**src/rtl/clfsr_keystream_gen_pkg.sv**
```systemverilog
// rtl/clfsr_keystream_gen_pkg.sv - shared constants, FSM states and helpers for the keystream generator
package clfsr_keystream_gen_pkg;

    // Substitutes for all-zero seeds.
    // A zero map state is a fixed point of the logistic map.
    // A zero LFSR state locks the LFSR.
    localparam logic [15:0] SEED_X_SUB     = 16'h5A5A;
    localparam logic [15:0] SEED_LFSR_SUB  = 16'hACE1;

    // Logistic coefficient r = 3.99 in Q2.14
    localparam logic [15:0] R_COEF_DEFAULT = 16'hFF5C;

    // Fibonacci LFSR feedback taps (x^16 + x^14 + x^13 + x^11 + 1)
    localparam int TAP_A = 15;
    localparam int TAP_B = 13;
    localparam int TAP_C = 12;
    localparam int TAP_D = 10;

    typedef enum logic [1:0] {
        ST_IDLE  = 2'd0,
        ST_CALC1 = 2'd1,
        ST_CALC2 = 2'd2,
        ST_VALID = 2'd3
    } state_t;

    function automatic logic [15:0] lfsr_next(input logic [15:0] l);
        return {l[14:0], l[TAP_A] ^ l[TAP_B] ^ l[TAP_C] ^ l[TAP_D]};
    endfunction

    // {R,G,B}: R = x_hi^l_hi, G = x_lo^l_lo, B = R^G
    function automatic logic [23:0] key_word(input logic [15:0] x, input logic [15:0] l);
        logic [7:0] r;
        logic [7:0] g;
        r = x[15:8] ^ l[15:8];
        g = x[7:0]  ^ l[7:0];
        return {r, g, r ^ g};
    endfunction

endpackage

```
**src/rtl/clfsr_keystream_gen_logistic_step.sv**
```systemverilog
// rtl/clfsr_keystream_gen_logistic_step.sv - combinational logistic-map datapath (p and xn)
// Ports:
//   x        in  16  current map state, Q0.16
//   p_reg    in  16  registered x*(1-x), Q0.16
//   lfsr_hi  in  15  bits [15:1] of the advanced LFSR, used for the xn==0 fix-up
//   p        out 16  x*(1-x), Q0.16 (<= 0.25)
//   xn       out 16  next map state r*p, Q0.16, never zero
module clfsr_keystream_gen_logistic_step
    import clfsr_keystream_gen_pkg::*;
#(
    parameter logic [15:0] R_COEF = R_COEF_DEFAULT
) (
    input  logic [15:0] x,
    input  logic [15:0] p_reg,
    input  logic [14:0] lfsr_hi,
    output logic [15:0] p,
    output logic [15:0] xn
);

    logic [16:0] omx;
    logic [15:0] xn_raw;

    // 1 - x needs 17 bits because 1.0 = 17'h10000
    assign omx = 17'h10000 - {1'b0, x};

    // x*(1-x) is at most 2^30, so a 32-bit product is exact.
    // Keep bits [31:16].
    assign p = 16'(({16'd0, x} * {15'd0, omx}) >> 16);

    // Q2.14 * Q0.16 -> Q2.30.
    // Bits [29:14] form the Q0.16 result.
    // r < 4 keeps the product below 1.0.
    assign xn_raw = 16'(({16'd0, R_COEF} * {16'd0, p_reg}) >> 14);

    // Forcing bit 0 high keeps the map out of its zero fixed point
    assign xn = (xn_raw == 16'd0) ? {lfsr_hi, 1'b1} : xn_raw;

endmodule

```
**src/rtl/clfsr_keystream_gen.sv**
```systemverilog
// rtl/clfsr_keystream_gen.sv - chaotic logistic-map/LFSR keystream source, one {R,G,B} word per pixel
// Ports:
//   clk        in   1      clock, posedge
//   rst        in   1      synchronous reset, active low
//   start      in   1      run request, sampled only in IDLE
//   seed_x     in   16     initial map state (0 -> 16'h5A5A)
//   seed_lfsr  in   16     initial LFSR state (0 -> 16'hACE1)
//   ks_data    out  24     {R,G,B} key word
//   ks_valid   out  1      key word offered
//   ks_ready   in   1      consumer accepts when ks_valid && ks_ready
//   pix_idx    out  CNT_W  index of the offered word
//   busy       out  1      not IDLE
//   done       out  1      one-cycle pulse after the last word is accepted
module clfsr_keystream_gen
    import clfsr_keystream_gen_pkg::*;
#(
    parameter int          NUM_PIXELS   = 65536,
    parameter int          WARMUP_ITERS = 64,
    parameter logic [15:0] R_COEF       = R_COEF_DEFAULT,
    parameter int          CNT_W        = 17
) (
    input  logic             clk,
    input  logic             rst,
    input  logic             start,
    input  logic [15:0]      seed_x,
    input  logic [15:0]      seed_lfsr,
    output logic [23:0]      ks_data,
    output logic             ks_valid,
    input  logic             ks_ready,
    output logic [CNT_W-1:0] pix_idx,
    output logic             busy,
    output logic             done
);

    localparam logic [CNT_W-1:0] LAST_IDX = CNT_W'(NUM_PIXELS - 1);
    localparam logic [CNT_W-1:0] WARM_LIM = CNT_W'(WARMUP_ITERS);

    state_t state;
    state_t state_n;

    logic [15:0]      x;
    logic [15:0]      lfsr;
    logic [15:0]      lfsr_n;
    logic [15:0]      p_reg;
    logic [15:0]      p_comb;
    logic [15:0]      xn;
    logic [CNT_W-1:0] warm_cnt;
    logic             warm_done;
    logic             last_word;

    assign lfsr_n = lfsr_next(lfsr);

    // warm_cnt counts up from zero and stops at the limit.
    // An equality test is therefore enough, including when WARMUP_ITERS = 0.
    assign warm_done = (warm_cnt == WARM_LIM);
    assign last_word = (pix_idx == LAST_IDX);
    assign busy      = (state != ST_IDLE);

    clfsr_keystream_gen_logistic_step #(
        .R_COEF (R_COEF)
    ) u_step (
        .x       (x),
        .p_reg   (p_reg),
        .lfsr_hi (lfsr_n[15:1]),
        .p       (p_comb),
        .xn      (xn)
    );

    always_ff @(posedge clk) begin
        if (!rst) begin
            state <= ST_IDLE;
        end else begin
            state <= state_n;
        end
    end

    always_comb begin
        state_n = state;
        case (state)
            ST_IDLE:  if (start) state_n = ST_CALC1;
            ST_CALC1: state_n = ST_CALC2;
            ST_CALC2: state_n = warm_done ? ST_VALID : ST_CALC1;
            ST_VALID: if (ks_ready) state_n = last_word ? ST_IDLE : ST_CALC1;
            default:  state_n = ST_IDLE;
        endcase
    end

    always_ff @(posedge clk) begin
        if (!rst) begin
            x        <= 16'd0;
            lfsr     <= 16'd0;
            p_reg    <= 16'd0;
            warm_cnt <= '0;
            pix_idx  <= '0;
            ks_data  <= 24'd0;
            ks_valid <= 1'b0;
            done     <= 1'b0;
        end else begin
            done <= 1'b0;
            case (state)
                ST_IDLE: begin
                    if (start) begin
                        x        <= (seed_x == 16'd0)    ? SEED_X_SUB    : seed_x;
                        lfsr     <= (seed_lfsr == 16'd0) ? SEED_LFSR_SUB : seed_lfsr;
                        warm_cnt <= '0;
                        pix_idx  <= '0;
                    end
                end
                ST_CALC1: begin
                    p_reg <= p_comb;
                end
                ST_CALC2: begin
                    x    <= xn;
                    lfsr <= lfsr_n;
                    if (!warm_done) begin
                        warm_cnt <= warm_cnt + 1'b1;
                    end else begin
                        ks_data  <= key_word(xn, lfsr_n);
                        ks_valid <= 1'b1;
                    end
                end
                ST_VALID: begin
                    if (ks_ready) begin
                        ks_valid <= 1'b0;
                        if (last_word) begin
                            done <= 1'b1;
                        end else begin
                            pix_idx <= pix_idx + 1'b1;
                        end
                    end
                end
                default: ;
            endcase
        end
    end

endmodule
```
**config.mk**
```make
export PLATFORM = asap7
export DESIGN_NAME = clfsr_keystream_gen
export DESIGN_NICKNAME = d
export VERILOG_FILES = /design/src/rtl/clfsr_keystream_gen_pkg.sv /design/src/rtl/clfsr_keystream_gen_logistic_step.sv /design/src/rtl/clfsr_keystream_gen.sv
export SDC_FILE = /design/constraint.sdc
export NUM_CORES = 1
export LEC_CHECK = 0
export BUFFER_PORTS_ARGS = -buffer_cell BUFx2_ASAP7_75t_R
export CORE_ASPECT_RATIO = 1.5
export CORE_MARGIN = 1
export CORE_UTILIZATION = 32
export CORNER = TC
export DETAILED_ROUTE_END_ITERATION = 10
export PLACE_DENSITY = 0.48
export SLEW_MARGIN = 20
export SYNTH_ARGS = -nofsm -noshare
export SYNTH_HDL_FRONTEND = slang
export SYNTH_SLANG_ARGS = --single-unit
```
**constraint.sdc**
```tcl
# times in ps, capacitances in fF
create_clock -name clk -period 2820 [get_ports clk]
set_input_delay 141 -clock clk [delete_from_list [all_inputs] [get_ports clk]]
set_output_delay 141 -clock clk [all_outputs]
set_load 5 [all_outputs]
```
==> results.md, run 1 <==
- Insertion delay to the later sink of the worst-skew pair: 63 ps
- CTS tree: done
- Hold-critical path depth: 1
- Post-CTS Setup Repair Bufs: 0
- Detail Route Antenna Nets: 0
- Critical Path End Type: flip-flop
- ANT cells: 0
- CTS Root Cell: BUFx8_ASAP7_75t_R
- Startpoint of the worst-slack reg-to-reg timing path: x[2]
- Worst Setup SP: x[2]
- Post-DP HPWL: 5680 um
- Largest registers: ks_data x24, pix_idx x17, warm_cnt x17
- H-tree Lvls: 3
- Area added between synthesis and finish: 3.37%
- Quantity of gates resized following cts: 0
- Clock skew after layout: 6.27 ps
- Longest individual stage delay on the worst path: 140 ps
- Min-Delay Path Class: reg -> reg
- M3 demand-to-capacity share in global routing: 21.5%
- Maxcap violations: 0
- Vias per cell: 7.29
- Sum of routed wire length over all layers: 7040 um
- Cells after Synth: 2,436
- WL per Instance: 2.62 um
- RSZ-0062 raised after global routing: false
- TritonCTS Buffers: 9
- Netlist Area Pre-Place: 277 um2
- Multi-input gate area in the final layout: 215 um2
- CP Data Arrival Time: 1332 ps
- Hold Path Sink: done
- Slowest cell on the critical path: DFFHQNx1_ASAP7_75t_R
- Detailed router's first-iteration violation count: 357
- Number of flip-flops under the largest register name: 24
- Top area cells in the synthesized netlist: FAx1_ASAP7_75t_R (19%), DFFHQNx1_ASAP7_75t_R (11%), XNOR2x2_ASAP7_75t_R (8.7%)
- Initial standard-cell utilization of the core: 32.2%
- Number of remaining DRC errors: 0
- Number of top-level design ports: 80
- Sink Count: 109
- Global Route M4 Usage: 0.615%
- Via count of the first global-routing pass: 18.7k
- Result of the run: complete, no violations
- Hold_sp: pix_idx[16]
- Layout cell share with drive strength beyond 1: 34.4%
- GR Util M2: 17.1%
- CTS Buffer Depth: 2
- Avg Synthesized Cell Area: 0.114 um2
- Total of buffers placed on input and output ports: 79
- Worst Tran Pin Value: 221 ps
- Die width: 26.0 um
- Kind of cell with the highest combined delay on the critical path: simple AND/OR/NAND/NOR gates
- Wire length of the first global-routing pass: 10,700 um
- Final net count: 2,717
- Buffers and inverters on the worst path: 5
- Pin count of the biggest net entering global routing: 67
- Hold buffer count at cts: 0
- Main flop type after synthesis: DFFHQNx1_ASAP7_75t_R
- Sequential cell area: 31.8 um2
- Max Fclk: 0.780 GHz
- Endpoint of the worst register-to-register path: p_reg[14]
- Hold Violations, Final: 0
- Critical path data required time: 2869 ps
- Die area: 989 um2
- Count of endpoints failing setup in the final report: 0
- Post-synthesis sequential area ratio: 11.5%
- Pre-Repair DR Iteration Count: 5
- Number of synthesized register bits: 109
- All-layer global routing usage: 8.60%
- Library cell with the largest summed area after synthesis: FAx1_ASAP7_75t_R
- Period utilisation layout: 45.5%
- Count of fill cells added during filler insertion: 4,248
- Depth of the worst register-to-register path: 28
- Area share of the largest cell type after synthesis: 19.5%
- Die span in y: 38.0 um
- Final weighted congestion in routability-driven placement: 0.608
- Overall via count from detail_route: 19.6k
- Most repeated library cell on the critical path: FAx1_ASAP7_75t_R
- Number of warnings reported in the yosys synthesis log: 1
- Clock transition at the register clock pins on the worst setup and hold paths after CTS: 27 ps
- Number of rows in the core area: 133
- Kind of critical path: reg -> reg
- Accumulated negative setup slack: 0 ps
- Grt total ovfl: 0
- Tightest slew margin relative to the limit: 30.9%
- Most utilized layer in the global route result: M3
- Minimum clock period: 1283 ps
- Startpoint class of the critical path: flip-flop
- Core box area: 861 um2
- Count of pins over their slew limit: 0
- Maximum fanout along the worst path: 24
- Post-synthesis async set-or-reset flop share: 0%
- Number of different library cells in the post-synthesis netlist: 40
- Register with the highest flop count: ks_data
- R2r setup slk: 1537 ps
[layer usage]
metal	vias up	routed length, um
M7	-	0
M5	0	150
M2	11659	2340
M3	723	4230
M6	0	0
M4	80	312
M1	7125	-
[cells in the mapped netlist, types with 12 or more instances]
cell type             count
NAND2x1_ASAP7_75t_R      95
XNOR2x2_ASAP7_75t_R     150
OR2x2_ASAP7_75t_R       110
DFFHQNx1_ASAP7_75t_R    109
AND2x2_ASAP7_75t_R      133
AO21x1_ASAP7_75t_R      127
OAI21x1_ASAP7_75t_R      26
AOI21x1_ASAP7_75t_R      15
MAJx2_ASAP7_75t_R        43
FAx1_ASAP7_75t_R        264
XOR2x2_ASAP7_75t_R       88
AOI211x1_ASAP7_75t_R     21
INVx1_ASAP7_75t_R       474
BUFx2_ASAP7_75t_R       121
AND3x1_ASAP7_75t_R       82
AND4x1_ASAP7_75t_R       24
NOR2x1_ASAP7_75t_R      166
OR3x1_ASAP7_75t_R        77
OR4x1_ASAP7_75t_R        28
OA21x2_ASAP7_75t_R       96
NOR3x1_ASAP7_75t_R       12
OA211x2_ASAP7_75t_R      75
[cell type report]
| cell class | count | share of cell area (%) |
|---|---|---|
| tie cells | 2 | 0.0306 |
| inverters | 474 | 7.24 |
| well taps | 266 | 2.71 |
| repair buffers | 96 | 2.57 |
| flip-flops and latches | 109 | 11.1 |
| multi-input cells | 1725 | 75.1 |
| clock buffers | 9 | 0.550 |
| clock inverters | 7 | 0.698 |
[how the worst max path moves through the flow]
stage                     slack [ps]  cells after the start    endpoint
after floorplan                 1697                     33   p_reg[14]
after global placement          1546                     22  ks_data[7]
after detailed placement        1537                     22       x[11]
after CTS                       1528                     22  ks_data[7]
after global routing            1487                     28   p_reg[14]
final                           1537                     28   p_reg[14]
[through the flow]
step / hold slack [ps] / area [um2] / cells / setup slack, ps / util [%]
floorplan: 59.4 / 277 / 2437 / 1697 / -
global placement: 60.8 / 282 / 2670 / 1546 / 32.8
detailed placement: 61.6 / 282 / 2670 / 1537 / 32.8
CTS: 61.5 / 286 / 2686 / 1528 / 33.2
global route: 63.3 / 286 / 2688 / 1487 / 33.2
finish: 60.9 / 286 / 2688 / 1537 / 33.2
[logic make-up after synthesis]
logic type | Yosys count | synth area share [%]
compound gates | 424 | 17.4
buf+inv | 601 | 10.9
fa+ha+maj | 307 | 21.5
simple gates | 751 | 24.7
other cells | 1 | 0.0158
xor+xnor | 243 | 14.1
flops | 109 | 11.5
[cells in the final DEF, fill, tap and decap left out, types with 5 or more instances in the layout]
master / n
INVx1_ASAP7_75t_R: 474
FAx1_ASAP7_75t_R: 264
NOR2x1_ASAP7_75t_R: 166
XNOR2x2_ASAP7_75t_R: 150
AND2x2_ASAP7_75t_R: 133
AO21x1_ASAP7_75t_R: 127
OR2x2_ASAP7_75t_R: 110
DFFHQNx1_ASAP7_75t_R: 109
OA21x2_ASAP7_75t_R: 96
NAND2x1_ASAP7_75t_R: 95
XOR2x2_ASAP7_75t_R: 88
AND3x1_ASAP7_75t_R: 82
BUFx2_ASAP7_75t_R: 79
OR3x1_ASAP7_75t_R: 77
OA211x2_ASAP7_75t_R: 75
MAJx2_ASAP7_75t_R: 43
OR4x1_ASAP7_75t_R: 28
OAI21x1_ASAP7_75t_R: 26
AND4x1_ASAP7_75t_R: 24
AOI211x1_ASAP7_75t_R: 21
AOI21x1_ASAP7_75t_R: 15
BUFx3_ASAP7_75t_R: 15
NOR3x1_ASAP7_75t_R: 12
AO22x1_ASAP7_75t_R: 11
AO221x1_ASAP7_75t_R: 11
OR5x1_ASAP7_75t_R: 11
OA22x2_ASAP7_75t_R: 10
BUFx8_ASAP7_75t_R: 9
OAI22x1_ASAP7_75t_R: 8
AND5x1_ASAP7_75t_R: 8
AO32x1_ASAP7_75t_R: 7
OA31x2_ASAP7_75t_R: 6
XNOR2x1_ASAP7_75t_R: 5
NAND3x1_ASAP7_75t_R: 5
Power of run 1 is not shown: default switching activity piles up to over one toggle a cycle in this logic, so the estimate is an artifact.
==> run 2, diff against run 1 <==
--- a/config.mk
+++ b/config.mk
@@ -11,7 +11,7 @@
 export CORE_UTILIZATION = 32
 export CORNER = TC
 export DETAILED_ROUTE_END_ITERATION = 10
-export PLACE_DENSITY = 0.48
+export PLACE_DENSITY = 0.5
 export SLEW_MARGIN = 20
 export SYNTH_ARGS = -nofsm -noshare
 export SYNTH_HDL_FRONTEND = slang
==> constraint.sdc (replaced) <==
# times in ps, capacitances in fF
create_clock -name clk -period 1180 [get_ports clk]
set_input_delay 59 -clock clk [delete_from_list [all_inputs] [get_ports clk]]
set_output_delay 59 -clock clk [all_outputs]
set_load 5 [all_outputs]
==> run 2 against run 1 <==
Effect of this change:
- count of clock-buffer cells in the layout increased by 1
- worst setup slack got worse by 1500 ps
- register-to-register slack worse by 1500 ps
- utilization increased by 0.33 points
- die area did not move
- first-iteration DRC count up 8.4%
- critical path depth decreased by 2
- global-route usage increased by 0.072 points
- wire length rose by 0.54%
- fmax is 13% higher
- largest cell class unchanged
==> results.md, run 2 (synthesis gave the netlist of run 1 again) <==
- Register with the highest flop count: ks_data
- Min-Delay Path Class: in -> reg
- Via count of the first global-routing pass: 19.3k
- Accumulated negative setup slack: 0 ps
- Critical Path End Type: flip-flop
- All-layer global routing usage: 8.68%
- Critical path data required time: 1236 ps
- WL per Instance: 2.60 um
- Sum of routed wire length over all layers: 7070 um
- Die span in y: 38.0 um
- Largest registers: ks_data x24, pix_idx x17, warm_cnt x17
- Minimum clock period: 1132 ps
- CTS Root Cell: BUFx8_ASAP7_75t_R
- Die area: 989 um2
- Number of flip-flops under the largest register name: 24
- Clock transition at the register clock pins on the worst setup and hold paths after CTS: 26 ps
- Number of cells after detailed placement: 2,697
- Overall via count from detail_route: 19.8k
- Startpoint class of the critical path: flip-flop
- Commonest cells after routing, fill and taps aside: INVx1_ASAP7_75t_R (474), FAx1_ASAP7_75t_R (264), NOR2x1_ASAP7_75t_R (166), XNOR2x2_ASAP7_75t_R (150), AND2x2_ASAP7_75t_R (133)
- Pre-Repair DR Iteration Count: 4
- Count of endpoints failing setup in the final report: 0
- Setup WS post-layout: 48.4 ps
- Worst slack after detailed placement: 26.1 ps
- Layout cell share with drive strength beyond 1: 35.2%
- Final net count: 2,749
- Die width: 26.0 um
- Area added between synthesis and finish: 4.39%
- Core box area: 861 um2
- M2 WL: 2280 um
- Maxcap violations: 0
- Clock skew after layout: 7.67 ps
- M4 wire length: 374 um
- Final standard cell count with taps included and fillers excluded: 2,720
- Total of buffers placed on input and output ports: 79
- Smallest hold slack: 42.8 ps
- CTS tree: done
- Grt total ovfl: 0
- Hold Violations, Final: 0
- Leading cell type in the layout, fill and taps excluded: INVx1_ASAP7_75t_R
- Startpoint of the worst-slack reg-to-reg timing path: p_reg[3]
- CTS Buffer Depth: 2
- Number of top-level design ports: 80
- Vias per cell: 7.28
- Worst Setup SP: p_reg[3]
- Detailed router's first-iteration violation count: 387
- Final weighted congestion in routability-driven placement: 0.595
- Detail Route Antenna Nets: 0
- R2r setup slk: 48 ps
- Count of pins over their slew limit: 0
- Critical Path Sink: ks_data[7]
- Sink Count: 109
- Pin count of the biggest net entering global routing: 67
- ANT cells: 0
- TritonCTS Buffers: 9
- Number of rows in the core area: 133
- Result of the run: complete, no violations
- M3 wire length: 4240 um
- Initial standard-cell utilization of the core: 32.2%
- Worst Tran Pin Value: 213 ps
- Wire length of the first global-routing pass: 10,800 um
- Maximum fanout along the worst path: 28
- Period utilisation layout: 95.9%
- Post-DP HPWL: 5750 um
- Number of remaining DRC errors: 0
- Insertion delay to the later sink of the worst-skew pair: 65 ps
- Kind of critical path: reg -> reg
- Max Fclk: 0.884 GHz
- CP Data Arrival Time: 1187 ps
- H-tree Lvls: 3
- Endpoint of the worst register-to-register path: ks_data[7]
- Depth of the worst register-to-register path: 26
- RSZ-0062 raised after global routing: false
- Tightest slew margin relative to the limit: 33.4%
## run 2: cell count changes in the layout (fill, tap and decap cells not counted), sizes merged
| cell | change |
|---|---|
| BUF | +33 |
| INV | -1 |
## run 2: area by class of cell
type | count | area, um2
Multi-Input combinational cell | 1725 | 215
Clock inverter | 6 | 1.87
Timing Repair Buffer | 128 | 10.1
Tie cell | 2 | 0.0875
Tap cell | 266 | 7.76
Fill cell | 4178 | 572
Inverter | 474 | 20.7
Sequential cell | 109 | 31.8
Clock buffer | 10 | 1.78
## run 2: critical path, stage by stage, from the launching register on
cell and delay (ps):
DFFHQNx1_ASAP7_75t_R 57, INVx1_ASAP7_75t_R 46, FAx1_ASAP7_75t_R 95, BUFx3_ASAP7_75t_R 30, XNOR2x2_ASAP7_75t_R 39, FAx1_ASAP7_75t_R 53, INVx1_ASAP7_75t_R 22, FAx1_ASAP7_75t_R 61
INVx1_ASAP7_75t_R 27, FAx1_ASAP7_75t_R 45, INVx1_ASAP7_75t_R 19, FAx1_ASAP7_75t_R 67, BUFx3_ASAP7_75t_R 30, XOR2x2_ASAP7_75t_R 43, NAND2x1_ASAP7_75t_R 14, OR4x1_ASAP7_75t_R 43
OA21x2_ASAP7_75t_R 27, OA31x2_ASAP7_75t_R 31, AND2x2_ASAP7_75t_R 24, XNOR2x2_ASAP7_75t_R 35, OR5x1_ASAP7_75t_R 53, OR5x1_ASAP7_75t_R 44, OR5x1_ASAP7_75t_R 47, BUFx3_ASAP7_75t_R 45
OR4x1_ASAP7_75t_R 47, OA211x2_ASAP7_75t_R 36, OA211x2_ASAP7_75t_R 39
## run 2: what timing repair did
item,4_1_cts,5_1_grt
gates resized for setup,0,1
setup buffers,0,7
hold buffers,0,0
endpoints found under the setup margin,0,13
## run 2: worst min path at each step
stage	startpoint	to	slack [ps]	depth (start not counted)
after floorplan	pix_idx[16]	done	59	1
after global placement	pix_idx[16]	done	61	1
after detailed placement	pix_idx[16]	done	62	1
after CTS	seed_lfsr[3]	lfsr[3]	39	4
after global routing	seed_x[8]	x[8]	39	3
final	seed_x[8]	x[8]	43	3
## run 2: metrics by stage
step / cell area (um2) / util [%]
floorplan: 277 / -
global placement: 285 / 33.1
detailed placement: 285 / 33.1
CTS: 288 / 33.5
global route: 289 / 33.6
finish: 289 / 33.6
## run 2: metal layers
| metal | part of all wire, % | track usage (%) | up-vias |
|---|---|---|---|
| M3 | 60 | 21.8 | 845 |
| M7 | 0 | 0 | - |
| M1 | - | - | 7190 |
| M4 | 5.3 | 0.947 | 104 |
| M6 | 0 | 0 | 0 |
| M2 | 32 | 16.7 | 11675 |
| M5 | 2.5 | 1.79 | 0 |
Power of run 2 is left out for the same reason.
==> run 3, diff against run 2 <==
==> constraint.sdc (replaced) <==
# times in ps, capacitances in fF
create_clock -name clk -period 1040 [get_ports clk]
set_input_delay 52 -clock clk [delete_from_list [all_inputs] [get_ports clk]]
set_output_delay 52 -clock clk [all_outputs]
set_load 5 [all_outputs]
==> run 3 against run 2 <==
Effect of this change:
- hold slack got worse by 7.7 ps
- register-to-register slack got worse by 44 ps
- wire length increased by 1.8%
- sequential cell count unchanged
- die area unchanged
- clock skew decreased by 0.98 ps
- worst setup slack got worse by 44 ps
- largest cell class unchanged
==> results.md, run 3 (synthesis gave the netlist of run 1 again) <==
- Most repeated library cell on the critical path: FAx1_ASAP7_75t_R
- Util after Layout: 34.9%
- Die width: 26.0 um
- M3 wire length: 4380 um
- H-tree Lvls: 3
- Slowest cell on the critical path: FAx1_ASAP7_75t_R
- Tightest slew margin relative to the limit: 30.6%
- CP Data Arrival Time: 1084 ps
- Layout cell share with drive strength beyond 1: 38.8%
- Count of pins over their slew limit: 0
- Grt total ovfl: 0
- Detailed router's first-iteration violation count: 459
- Kind of critical path: reg -> reg
- Longest individual stage delay on the worst path: 71 ps
- Vias per cell: 7.21
- Clock skew after layout: 6.70 ps
- Wire length of the first global-routing pass: 11,000 um
- Core box area: 861 um2
- CTS tree: done
- Critical path data required time: 1088 ps
- CTS Buffer Depth: 2
- Number of top-level design ports: 80
- Max Fclk: 0.965 GHz
- Sequential cell area: 31.8 um2
- Number of rows in the core area: 133
- Largest registers: ks_data x24, pix_idx x17, warm_cnt x17
- Final weighted congestion in routability-driven placement: 0.601
- Die span in y: 38.0 um
- Number of remaining DRC errors: 0
- M2 WL: 2350 um
- All-layer global routing usage: 8.82%
- Detail Route Antenna Nets: 0
- Commonest cells after routing, fill and taps aside: INVx1_ASAP7_75t_R (464), FAx1_ASAP7_75t_R (264), NOR2x1_ASAP7_75t_R (161), BUFx3_ASAP7_75t_R (151), XNOR2x2_ASAP7_75t_R (150)
- Clock transition at the register clock pins on the worst setup and hold paths after CTS: 25 ps
- Via count of the first global-routing pass: 19.8k
- RSZ-0062 raised after global routing: true
- WL per Instance: 2.54 um
- Setup WS post-layout: 4.01 ps
- Highest signal layer in the routed design: M5
- Maxcap violations: 0
- Insertion delay to the later sink of the worst-skew pair: 63 ps
- Area added between synthesis and finish: 8.39%
- Worst slack after detailed placement: -54.0 ps
- Period utilisation layout: 99.6%
- Depth of the worst register-to-register path: 28
- Post-DP HPWL: 5840 um
- Count of endpoints failing setup in the final report: 0
- Count of fill cells added during filler insertion: 4,214
- Worst Tran Pin Value: 222 ps
- Pre-Repair DR Iteration Count: 4
- TritonCTS Buffers: 9
- Sink Count: 109
- Register with the highest flop count: ks_data
- Minimum clock period: 1036 ps
- Critical Path End Type: flip-flop
- Pin count of the biggest net entering global routing: 67
- Min-Delay Path Class: in -> reg
- Result of the run: complete, no violations
- Number of flip-flops under the largest register name: 24
- ANT cells: 0
- Maximum fanout along the worst path: 4
- Overall via count from detail_route: 20.4k
- Leading cell type in the layout, fill and taps excluded: INVx1_ASAP7_75t_R
- M4 wire length: 329 um
- Hold-critical path depth: 3
- Total of buffers placed on input and output ports: 79
- Die area: 989 um2
- Sum of routed wire length over all layers: 7200 um
- Final net count: 2,864
- CTS Root Cell: BUFx8_ASAP7_75t_R
- Hold Violations, Final: 0
- Multi-input gate area in the final layout: 216 um2
- Initial standard-cell utilization of the core: 32.2%
- Startpoint class of the critical path: flip-flop
-- run 3: changes by cell type in the layout (fill, tap and decap cells not counted), sizes merged --
cell     before  now
BUF         138  253
INV         475  478
CKINVDC       5    2
-- run 3: cell type report --
class                      instances  area share, %
multi-input combinational       1725           71.9
sequential                       109           10.6
timing repair buffer             243           7.03
inverter                         474           6.96
tap                              266           2.58
clock buffer                      10          0.549
clock inverter                     6          0.389
tie                                2         0.0292
-- run 3: timing repair --
action	4_1_cts	5_1_grt
setup buffers	39	23
setup endpoints to repair	42	42
pin swaps	38	69
hold buffers	0	0
hold endpoints to repair	0	0
gates resized for setup	3	19
cloned	1	0
-- run 3: worst paths after layout --
check	endpoint	slack (ps)	from
setup / recovery	p_reg[14]	4	x[3]
hold / removal	x[8]	35	seed_x[8]
setup reg to reg	p_reg[14]	4	x[3]
hold reg to reg	done	62	pix_idx[16]
-- run 3: per-stage QoR --
stage / TNS [ps] / std cells / hold slack [ps] / cell area [um2]
finish: 0 / 2835 / 35.1 / 300
global route: -372 / 2835 / 33.7 / 300
CTS: 0 / 2812 / 32.5 / 297
detailed placement: -1119 / 2758 / 61.5 / 291
global placement: -859 / 2758 / 61.7 / 291
floorplan: -53.6 / 2437 / 59.4 / 278
-- run 3: routing by layer --
layer	vias up	GRT usage, %
M3	788	22.5
M4	96	0.583
M7	-	0
M6	0	0
M1	7423	-
M2	12132	17.2
M5	0	1.49
-- run 3: critical path: cells and delay by family, from the launching register on --
kind	cells	cell delay, ps
and+or+nand+nor	10	305
DFF	1	61
xor gates and xnor gates	3	128
buffers and inverters	5	97
AOI/OAI and AO/OA	4	114
adders and majority gates	6	310
Power of run 3 is left out for the same reason.
